[src/rtl/mpt_pkg.sv]
// Shared constants and types for the MPT walker / PLB cache port arbitration.
package mpt_pkg;

  // Number of requesters sharing the PLB cache memory port.
  localparam int PLB_ARB_NUM_PORTS       = 2;
  // Depth of the in-flight response-ID FIFO (power of two).
  localparam int PLB_ARB_MAX_OUTSTANDING = 4;

  // Requester indices on the shared PLB cache port.
  typedef enum logic [0:0] {
    PLB_ARB_LOOKUP = 1'b0,
    PLB_ARB_REFILL = 1'b1
  } plb_arb_port_e;

  // Increment an index and wrap it back to zero at n.
  function automatic int unsigned plb_arb_wrap_inc(input int unsigned idx,
                                                   input int unsigned n);
    int unsigned v_next;
    v_next = idx + 32'd1;
    if (v_next >= n) begin
      v_next = 32'd0;
    end else begin
      v_next = v_next;
    end
    return v_next;
  endfunction

endpackage

[src/rtl/plb_arb_id_fifo.sv]
// In-flight requester-ID FIFO: one entry per granted, not yet answered transaction.
module plb_arb_id_fifo #(
  parameter int WIDTH = 1,
  parameter int DEPTH = 4
) (
  input  logic                       clk_i,
  input  logic                       rst_ni,
  input  logic                       push_i,
  input  logic [WIDTH-1:0]           data_i,
  input  logic                       pop_i,
  output logic                       full_o,
  output logic                       empty_o,
  output logic [$clog2(DEPTH):0]     count_o,
  output logic [WIDTH-1:0]           head_o
);

  localparam int AW = $clog2(DEPTH);
  localparam int CW = AW + 1;

  logic [WIDTH-1:0] r_mem [DEPTH];
  logic [AW-1:0]    r_wr_ptr;
  logic [AW-1:0]    r_rd_ptr;
  logic [CW-1:0]    r_count;
  logic             w_push;
  logic             w_pop;

  assign full_o  = (r_count == CW'(DEPTH));
  assign empty_o = (r_count == {CW{1'b0}});
  assign count_o = r_count;
  assign head_o  = r_mem[r_rd_ptr];

  // Protect against overflow/underflow so the pointers never desynchronise.
  assign w_push = push_i & ~full_o;
  assign w_pop  = pop_i  & ~empty_o;

  // Storage, pointers and occupancy; pointers wrap naturally (power-of-two depth).
  always_ff @(posedge clk_i or negedge rst_ni) begin
    if (!rst_ni) begin
      for (int i = 0; i < DEPTH; i++) begin
        r_mem[i] <= {WIDTH{1'b0}};
      end
      r_wr_ptr <= {AW{1'b0}};
      r_rd_ptr <= {AW{1'b0}};
      r_count  <= {CW{1'b0}};
    end else begin
      if (w_push) begin
        r_mem[r_wr_ptr] <= data_i;
        r_wr_ptr        <= r_wr_ptr + AW'(1'b1);
      end else begin
        r_wr_ptr <= r_wr_ptr;
      end
      if (w_pop) begin
        r_rd_ptr <= r_rd_ptr + AW'(1'b1);
      end else begin
        r_rd_ptr <= r_rd_ptr;
      end
      case ({w_push, w_pop})
        2'b10:   r_count <= r_count + CW'(1'b1);
        2'b01:   r_count <= r_count - CW'(1'b1);
        default: r_count <= r_count;
      endcase
    end
  end

endmodule

[src/rtl/plb_port_arbiter.sv]
// Round-robin arbiter with request lock sharing the PLB cache memory port,
// routing in-order responses back to the requester that issued each transaction.
module plb_port_arbiter
  import mpt_pkg::*;
#(
  parameter int NUM_PORTS       = PLB_ARB_NUM_PORTS,
  parameter int DATA_WIDTH      = 8,
  parameter int ADDR_WIDTH      = 32,
  parameter int MAX_OUTSTANDING = PLB_ARB_MAX_OUTSTANDING
) (
  input  logic                                   clk_i,
  input  logic                                   rst_ni,
  input  logic [NUM_PORTS-1:0]                   s_mem_req,
  output logic [NUM_PORTS-1:0]                   s_mem_gnt,
  input  logic [NUM_PORTS-1:0][ADDR_WIDTH-1:0]   s_mem_addr,
  input  logic [NUM_PORTS-1:0]                   s_mem_we,
  input  logic [NUM_PORTS-1:0][DATA_WIDTH-1:0]   s_mem_wdata,
  input  logic [NUM_PORTS-1:0][DATA_WIDTH/8-1:0] s_mem_be,
  output logic [NUM_PORTS-1:0]                   s_mem_valid,
  output logic [NUM_PORTS-1:0][DATA_WIDTH-1:0]   s_mem_rdata,
  output logic                                   m_mem_req,
  output logic [ADDR_WIDTH-1:0]                  m_mem_addr,
  output logic                                   m_mem_we,
  output logic [DATA_WIDTH-1:0]                  m_mem_wdata,
  output logic [DATA_WIDTH/8-1:0]                m_mem_be,
  input  logic                                   m_mem_gnt,
  input  logic                                   m_mem_valid,
  input  logic [DATA_WIDTH-1:0]                  m_mem_rdata,
  output logic [$clog2(MAX_OUTSTANDING):0]       outstanding_o,
  output logic                                   err_o
);

  localparam int IDX_W = (NUM_PORTS > 1) ? $clog2(NUM_PORTS) : 1;
  localparam int CNT_W = $clog2(MAX_OUTSTANDING) + 1;
  localparam int BE_W  = DATA_WIDTH / 8;

  logic [IDX_W-1:0] r_rr_ptr;
  logic [IDX_W-1:0] r_lock_idx;
  logic             r_lock_vld;
  logic             r_err;

  logic [IDX_W-1:0] w_scan_idx;
  logic             w_scan_vld;
  logic [IDX_W-1:0] w_win_idx;
  logic             w_win_vld;
  logic             w_grant;
  logic             w_pop;
  logic             w_full;
  logic             w_empty;
  logic [IDX_W-1:0] w_head;
  logic [CNT_W-1:0] w_count;
  logic [IDX_W-1:0] w_rr_nxt;
  logic             w_lock_vld_nxt;
  logic [IDX_W-1:0] w_lock_idx_nxt;

  // Round-robin scan: first requester at or after the rr pointer, wrapping at NUM_PORTS.
  // Offsets are visited from farthest to nearest so the nearest request wins.
  always_comb begin
    logic [IDX_W:0] v_sum;
    w_scan_vld = 1'b0;
    w_scan_idx = {IDX_W{1'b0}};
    v_sum      = {(IDX_W+1){1'b0}};
    for (int k = NUM_PORTS - 1; k >= 0; k--) begin
      v_sum = {1'b0, r_rr_ptr} + (IDX_W+1)'(k);
      if (v_sum >= (IDX_W+1)'(NUM_PORTS)) begin
        v_sum = v_sum - (IDX_W+1)'(NUM_PORTS);
      end else begin
        v_sum = v_sum;
      end
      if (s_mem_req[v_sum[IDX_W-1:0]]) begin
        w_scan_vld = 1'b1;
        w_scan_idx = v_sum[IDX_W-1:0];
      end else begin
        w_scan_vld = w_scan_vld;
      end
    end
  end

  // Winner: a locked requester keeps the port; if it dropped its request, nobody wins.
  always_comb begin
    w_win_idx = w_scan_idx;
    w_win_vld = w_scan_vld;
    if (r_lock_vld) begin
      w_win_idx = r_lock_idx;
      w_win_vld = s_mem_req[r_lock_idx];
    end else begin
      w_win_idx = w_scan_idx;
      w_win_vld = w_scan_vld;
    end
  end

  assign w_grant = m_mem_req & m_mem_gnt;
  assign w_pop   = m_mem_valid & ~w_empty;

  // Cache-side request: muxed from the winner, held back while the ID FIFO is full.
  always_comb begin
    m_mem_req   = w_win_vld & ~w_full;
    m_mem_addr  = {ADDR_WIDTH{1'b0}};
    m_mem_we    = 1'b0;
    m_mem_wdata = {DATA_WIDTH{1'b0}};
    m_mem_be    = {BE_W{1'b0}};
    if (m_mem_req) begin
      m_mem_addr  = s_mem_addr[w_win_idx];
      m_mem_we    = s_mem_we[w_win_idx];
      m_mem_wdata = s_mem_wdata[w_win_idx];
      m_mem_be    = s_mem_be[w_win_idx];
    end else begin
      m_mem_addr  = {ADDR_WIDTH{1'b0}};
    end
  end

  // Requester grants: pass the cache grant straight through to the winner only.
  always_comb begin
    s_mem_gnt = {NUM_PORTS{1'b0}};
    if (w_grant) begin
      s_mem_gnt[w_win_idx] = 1'b1;
    end else begin
      s_mem_gnt = {NUM_PORTS{1'b0}};
    end
  end

  // Response routing: the oldest in-flight ID receives this cycle's response.
  always_comb begin
    s_mem_valid = {NUM_PORTS{1'b0}};
    s_mem_rdata = {(NUM_PORTS*DATA_WIDTH){1'b0}};
    if (w_pop) begin
      s_mem_valid[w_head] = 1'b1;
      s_mem_rdata[w_head] = m_mem_rdata;
    end else begin
      s_mem_valid = {NUM_PORTS{1'b0}};
    end
  end

  // Next rr pointer and lock state.
  always_comb begin
    w_rr_nxt       = r_rr_ptr;
    w_lock_vld_nxt = r_lock_vld;
    w_lock_idx_nxt = r_lock_idx;
    if (w_grant) begin
      w_rr_nxt       = IDX_W'(plb_arb_wrap_inc(32'(w_win_idx), NUM_PORTS));
      w_lock_vld_nxt = 1'b0;
    end else if (r_lock_vld && !s_mem_req[r_lock_idx]) begin
      // Locked requester withdrew before being granted: release the port.
      w_lock_vld_nxt = 1'b0;
    end else if (m_mem_req && !m_mem_gnt) begin
      w_lock_vld_nxt = 1'b1;
      w_lock_idx_nxt = w_win_idx;
    end else begin
      w_lock_vld_nxt = r_lock_vld;
    end
  end

  // Arbitration state registers.
  always_ff @(posedge clk_i or negedge rst_ni) begin
    if (!rst_ni) begin
      r_rr_ptr   <= {IDX_W{1'b0}};
      r_lock_vld <= 1'b0;
      r_lock_idx <= {IDX_W{1'b0}};
    end else begin
      r_rr_ptr   <= w_rr_nxt;
      r_lock_vld <= w_lock_vld_nxt;
      r_lock_idx <= w_lock_idx_nxt;
    end
  end

  // Sticky error: a response arrived while nothing was in flight.
  always_ff @(posedge clk_i or negedge rst_ni) begin
    if (!rst_ni) begin
      r_err <= 1'b0;
    end else if (m_mem_valid && w_empty) begin
      r_err <= 1'b1;
    end else begin
      r_err <= r_err;
    end
  end

  assign err_o         = r_err;
  assign outstanding_o = w_count;

  plb_arb_id_fifo #(
    .WIDTH (IDX_W),
    .DEPTH (MAX_OUTSTANDING)
  ) u_id_fifo (
    .clk_i   (clk_i),
    .rst_ni  (rst_ni),
    .push_i  (w_grant),
    .data_i  (w_win_idx),
    .pop_i   (w_pop),
    .full_o  (w_full),
    .empty_o (w_empty),
    .count_o (w_count),
    .head_o  (w_head)
  );

endmodule

[config.mk]
export PLATFORM = ihp-sg13g2
export DESIGN_NAME = plb_port_arbiter
export DESIGN_NICKNAME = d
export VERILOG_FILES = /design/src/rtl/mpt_pkg.sv /design/src/rtl/plb_arb_id_fifo.sv /design/src/rtl/plb_port_arbiter.sv
export SDC_FILE = /design/constraint.sdc
export NUM_CORES = 1
export LEC_CHECK = 0
export ABC_CLOCK_PERIOD_IN_PS = 1300
export BUFFER_PORTS_ARGS = -buffer_cell sg13g2_buf_2
export CORE_AREA = 22 22 117 102
export DETAILED_ROUTE_END_ITERATION = 7
export DIE_AREA = 0 0 139 124
export PLACE_DENSITY_LB_ADDON = 0.25
export SKIP_CTS_REPAIR_TIMING = 1
export SYNTH_ARGS = -nofsm -noshare
export SYNTH_HDL_FRONTEND = slang
export SYNTH_SLANG_ARGS = --single-unit
[constraint.sdc]
create_clock -name clk_i -period 1.3 [get_ports clk_i]
set_input_delay 0 -clock clk_i [delete_from_list [all_inputs] [get_ports clk_i]]
set_output_delay 0 -clock clk_i [all_outputs]
set_load 0.02 [all_outputs]
* Yosys cells after proc, flatten, opt, wreduce, memory -nomap -nowiden *
Index checks and enable logic that the tools add are counted.

cells by class
  add/sub/neg operators = 8
  equal/unequal tests = 3
  reduce and logical (&&, ||, !) cells = 12
  $lt $le $gt $ge = 13
  mux-type cells = 46
  bitwise gates (word level) = 12

operators with widths
  cell                                                        count
  two-way mux 32 bit                                          3
  two-way mux 8 bit                                           4
  two-way mux 1 bit                                           29
  bitwise AND 16 bit                                          1
  two-way mux 16 bit                                          1
  less-than comparator 1 x 2 -> 1 bit, second input constant  5
  demux 8 bit (select 1 bit)                                  1
  greater-or-equal comparator 3 bit, second input constant    2
  logical AND 1 bit                                           6
  inverter 2 -> 3 bit                                         2
  case mux 3 bit (2 select lines)                             1
  bitwise AND 1 bit                                           5
  adder 1 x 1 -> 2 bit, second input constant                 2
  adder 2 x 1 -> 2 bit, second input constant                 2
  bitwise mux 4 bit                                           1
  greater-or-equal comparator 2 bit, second input constant    2
  two-way mux 2 bit                                           2
  inverter 1 bit                                              4
  adder 3 x 1 -> 3 bit, second input constant                 1
  equality test 3 bit, second input constant                  1
  logical NOT 3 bit                                           1
  less-than comparator 3 x 1 -> 1 bit, second input constant  1
  AND reduction 3 bit                                         1
  nonzero test 3 bit                                          1
  11 further kinds                                            15

storage, ports and cells
  register bits = 15
  output and inout port bits = 67
  logic and storage cells = 105
  input port bits = 98

* Longest topological paths before layout *
  depth in word-level cells = 13
  depth in mapped cells = 8
  mapped depth without buffers = 5

* Modules after synthesis *
A second synthesis with hierarchy kept.

unflattened totals
  cells, all modules = 237
  area, all modules = 3,240.4 µm²

modules (own cells, without submodules)
  module            instances  area each (µm²)  seq. area each (µm²)  cells an instance
  plb_port_arbiter  1          2,179.1          196.0                 187
  plb_arb_id_fifo   1          1,061.3          538.9                 50

* Worst setup path after synthesis *
No wires, ideal clock.

  kind = register to register
  from = register u_id_fifo.r_count[1] (netlist: u_id_fifo.count_o[1])
  to = register r_rr_ptr
  library setup time = 0.119 ns
  data required time = 1.181 ns
  path slack = 0.163 ns
  path buffers = 0
  cell stages (with the launch flop) = 6
  clock period less this slack = 1.137 ns
  arrival time = 1.019 ns
  path through = dfrbpq_1 -> nor2_1 -> a21oi_2 -> nand3_1 -> nor2_1 -> a21o_1

between the ends
  cells in the longest elaborated chain, start to end = 4

RTL lines
  item                      RTL line                 source
  start: declaration        plb_arb_id_fifo.sv:23    logic [CW-1:0] r_count;
  start signal: assignment  plb_arb_id_fifo.sv:44    r_count <= {CW{1'b0}};
  start signal: assignment  plb_arb_id_fifo.sv:58    2'b10: r_count <= r_count + CW'(1'b1);
  start signal: assignment  plb_arb_id_fifo.sv:59    2'b01: r_count <= r_count - CW'(1'b1);
  equality test 3 bit       plb_arb_id_fifo.sv:27    assign full_o = (r_count == CW'(DEPTH));
  inverter 1 bit            plb_port_arbiter.sv:97   m_mem_req = w_win_vld & ~w_full;
  bitwise AND 1 bit         plb_port_arbiter.sv:97
  bitwise AND 1 bit         plb_port_arbiter.sv:92   assign w_grant = m_mem_req & m_mem_gnt;
  end signal: assignment    plb_port_arbiter.sv:156  r_rr_ptr <= {IDX_W{1'b0}};
  end signal: assignment    plb_port_arbiter.sv:160  r_rr_ptr <= w_rr_nxt;
  end: declaration          plb_port_arbiter.sv:37   logic [IDX_W-1:0] r_rr_ptr;

No other way between the ends.
A chain may end at the register's enable or synchronous reset.

* Final worst setup path *
  from = register r_lock_idx
  to = output m_mem_addr[12]

between the ends
  cells in the longest elaborated chain, start to end = 5
  elaborated cells between the ends (all ways) = 8
  classes of those cells = mux (7); bitwise (1)

RTL lines
  item                                                   RTL line                 source
  start: declaration                                     plb_port_arbiter.sv:38   logic [IDX_W-1:0] r_lock_idx;
  start signal: assignment                               plb_port_arbiter.sv:158  r_lock_idx <= {IDX_W{1'b0}};
  start signal: assignment                               plb_port_arbiter.sv:162  r_lock_idx <= w_lock_idx_nxt;
  two-way mux 1 bit (not written as such) (2 in series)  plb_port_arbiter.sv:85   w_win_vld = s_mem_req[r_lock_idx];
  two-way mux 1 bit                                      plb_port_arbiter.sv:83   if (r_lock_vld) begin
  bitwise AND 1 bit                                      plb_port_arbiter.sv:97
  two-way mux 32 bit *                                   plb_port_arbiter.sv:102  if (m_mem_req) begin
  end: declaration                                       plb_port_arbiter.sv:22   output logic [ADDR_WIDTH-1:0] m_mem_addr,

Mark *: on every way between the ends. The rest lies on a longest branch, timed or not. The select of a mux whose other input is x is not followed.

==> metrics.csv <==
stage,metric,value,unit
run_status,status,"finished, final reports clean",
die,core,7150,um2
yosys,synth_ff_type,dfrbpq_1,
cells_and_area,insertedDiodeCount,0,
run,cap_violations,0,
clock_network,cts_buffer_depth,2,
clock_network,cts_sinks,15,
yosys,synth.area.top_cells,"dfrbpq_1, nand2_1, a21oi_1",
routing,wl_metal4,305,um
pwr,ir_drop,6.31,mV
yosys,synthMuxAreaShare,4.62,%
yosys,synth.distinct_cells,27,
yosys,syn_avg_cell_area,11.4,um2
global_routing,grt_pass1_wl,15700,um
min_path,min_path_type,in -> reg,
placed_design,placed_cell_area,4420,um2
timing,clock_skew,3.20,ps
routing,wire_per_inst,24.5,um
yosys,synth_comb_area_leader,simple AND/OR/NAND/NOR gates,
clock_network,numCtsBuffers,5,
clock_network,path_clk_slew,40,ps
cells_and_area,fin_nets,543,
timing,setup_slack,81.0,ps
die,ioPinCount,165,
global_routing,grt_max_degree,9,
global_routing,antenna_found_initial,0,
yosys,syn_area,2830,um2
routing,vias_per_cell,5.06,
cells_and_area,stdcell_count,444,
die,die_area,17200,um2
die,die_w,139,um
global_routing,grt_overflow_total,0,
critical_path,crit_path_start_kind,flop,
die,core.rowCount,20,
yosys,synth-compound-area-share,18.5,%
placed_design,pre_cts_ws,128,ps
routing,wl_metal2,6320,um
critical_path,worstSetupPathType,reg -> out,
cells_and_area,drive_gt1_share,44.4,%
routing,drt-initial-drc-count,105,
timing,setup-tns-final,0,ps
yosys,yosysSeqAreaShare,26.0,%
clock_network,h-tree-depth,2,
global_routing,grt_pass1_vias,2152,
routing,drt_wl_total,10900,um
yosys,synth_top_cell_area_share,26.0,%
routing,post-route-drc-count,0,
timing,final_max_slew_viol_count,0,
clock_network,insertion_delay,180,ps
critical_path,cp-end-kind,output pin,
pwr,cellLeakagePower,187,nW
timing,hold_viol,0,
yosys,synth_seq_cells,15,
yosys,synth_common_cells,"nand2_1, a21oi_1, dfrbpq_1, nor2_1",
timing,tightest_slew,296,ps
placed_design,gp_congestion,0.634,
routing,drtAntennaViolNets,0,
yosys,synth_most_common_cell,nand2_1,
timing,min_period_over_period,93.8,%
timing,relSlewSlack,88.2,%
cells_and_area,regArea,740,um2
cells_and_area,syn_to_final_growth,64.0,%
placed_design,dpl.hpwl,9490,um
routing,wl_metal3,4250,um
routing,firstDrtPassIters,4,
yosys,synth_cells,247,
yosys,synth_xor_area_share,2.06,%
global_routing,grt.total_usage,8.27,%
cells_and_area,multi_input_area,1880,um2
critical_path,path_max_fanout,8,
timing,setup_viol,0,
yosys,synth_simple_gate_area_share,41.0,%
timing,finalCriticalPeriod,1220,ps
cells_and_area,fin_area,4630,um2
pwr,power.density,660,nW/um2
critical_path,crit_arrival,1220,ps
cells_and_area,final_core_util,64.8,%
clock_network,cts_tree,done,
placed_design,io_buffers,164,
routing,vias,2248,
yosys,syn_nets,345,
cells_and_area,n_fill_cell,403,
timing,fmax,820,MHz
yosys,yosysTopAreaCell,dfrbpq_1,
timing,drv_fanout,0,
yosys,yosys_warnings,1,
die,nWellTaps,0,
die,initial_core_util,39.5,%
placed_design,place_inst,427,
die,die_h,124,um
critical_path,worstPathRequired,1300,ps
clock_network,cts-root-buf,buf_4,
==> area by class of cell <==
class / count / area share, %
flip-flops and latches: 15 / 16.0
multi-input cells: 208 / 40.5
inverters: 6 / 0.705
clock buffers: 5 / 1.57
clock inverters: 1 / 0.118
repair buffers: 209 / 41.1
==> report_power, final <==
part,switching (mW),internal (mW)
registers,0.0949,0.871
logic,1.03,0.797
clock network,0.118,0.143
==> cells by family after synthesis <==
family          Yosys count
flops                    15
simple gates            143
buf+inv                  24
xor+xnor                  4
compound gates           55
mux                       6
==> metal layers <==
layer   track usage, %  up-vias  part of all wire, %
Metal5               0        -                0.083
Metal4               0        3                  2.8
Metal3            11.8       55                   39
Metal2            22.6      967                   58
Metal1               -     1223                    -
==> per-stage QoR <==
stage / total power [mW] / hold slack, ps
after floorplan: 2.03 / 88.7
after global placement: 2.70 / 213
after detailed placement: 2.73 / 216
after CTS: 3.00 / 41.6
after global routing: 3.26 / 51.3
final: 3.06 / 50.1
==> critical path, stage by stage (launching register included) <==
cell and delay [ps]:
dfrbpq_2 200, nand2b_1 80, a21o_2 130, nand3_1 140, buf_8 120, buf_2 90
buf_4 90, a21oi_1 70, buf_2 120
==> layout by cell type (no fill, tap or decap), types with 3 or more instances in the layout <==
cell type / netlist / routed
buf_2: 4 / 174
nand2_1: 97 / 97
a21oi_1: 47 / 46
buf_1: 11 / 29
nor2_1: 15 / 15
dfrbpq_1: 15 / 12
and3_1: 11 / 11
buf_4: 0 / 8
inv_1: 6 / 7
nor3_1: 6 / 6
mux2_1: 4 / 4
nand2b_1: 3 / 3
nand3_1: 3 / 3
a21oi_2: 2 / 3
o21ai_1: 3 / 3
xnor2_1: 3 / 3
buf_8: 3 / 3
dfrbpq_2: 0 / 3
==> path summary, 6_finish.rpt <==
check / depth (start not counted) / to / startpoint / slack (ps)
worst max-delay path: 8 / m_mem_addr[12] / r_lock_idx / 80
worst min-delay path: 4 / r_lock_vld / m_mem_gnt / 50
worst max register to register: 7 / u_id_fifo.count_o[2] / r_lock_idx / 190
worst min register to register: 1 / u_id_fifo.r_rd_ptr[1] / u_id_fifo.r_rd_ptr[1] / 290
max in group asynchronous: 2 / err_o / rst_ni / 940
min in group asynchronous: 1 / u_id_fifo.r_rd_ptr[1] / rst_ni / 60
==> sequential cells by signal, summed over array words and instances (netlist names) <==
name                flops
r_lock_vld              1
u_id_fifo.r_mem         4
u_id_fifo.count_o       3
u_id_fifo.r_rd_ptr      2
r_rr_ptr                1
u_id_fifo.r_wr_ptr      2
r_lock_idx              1
err_o                   1
Note: power is estimated with default switching activity, not from simulation.
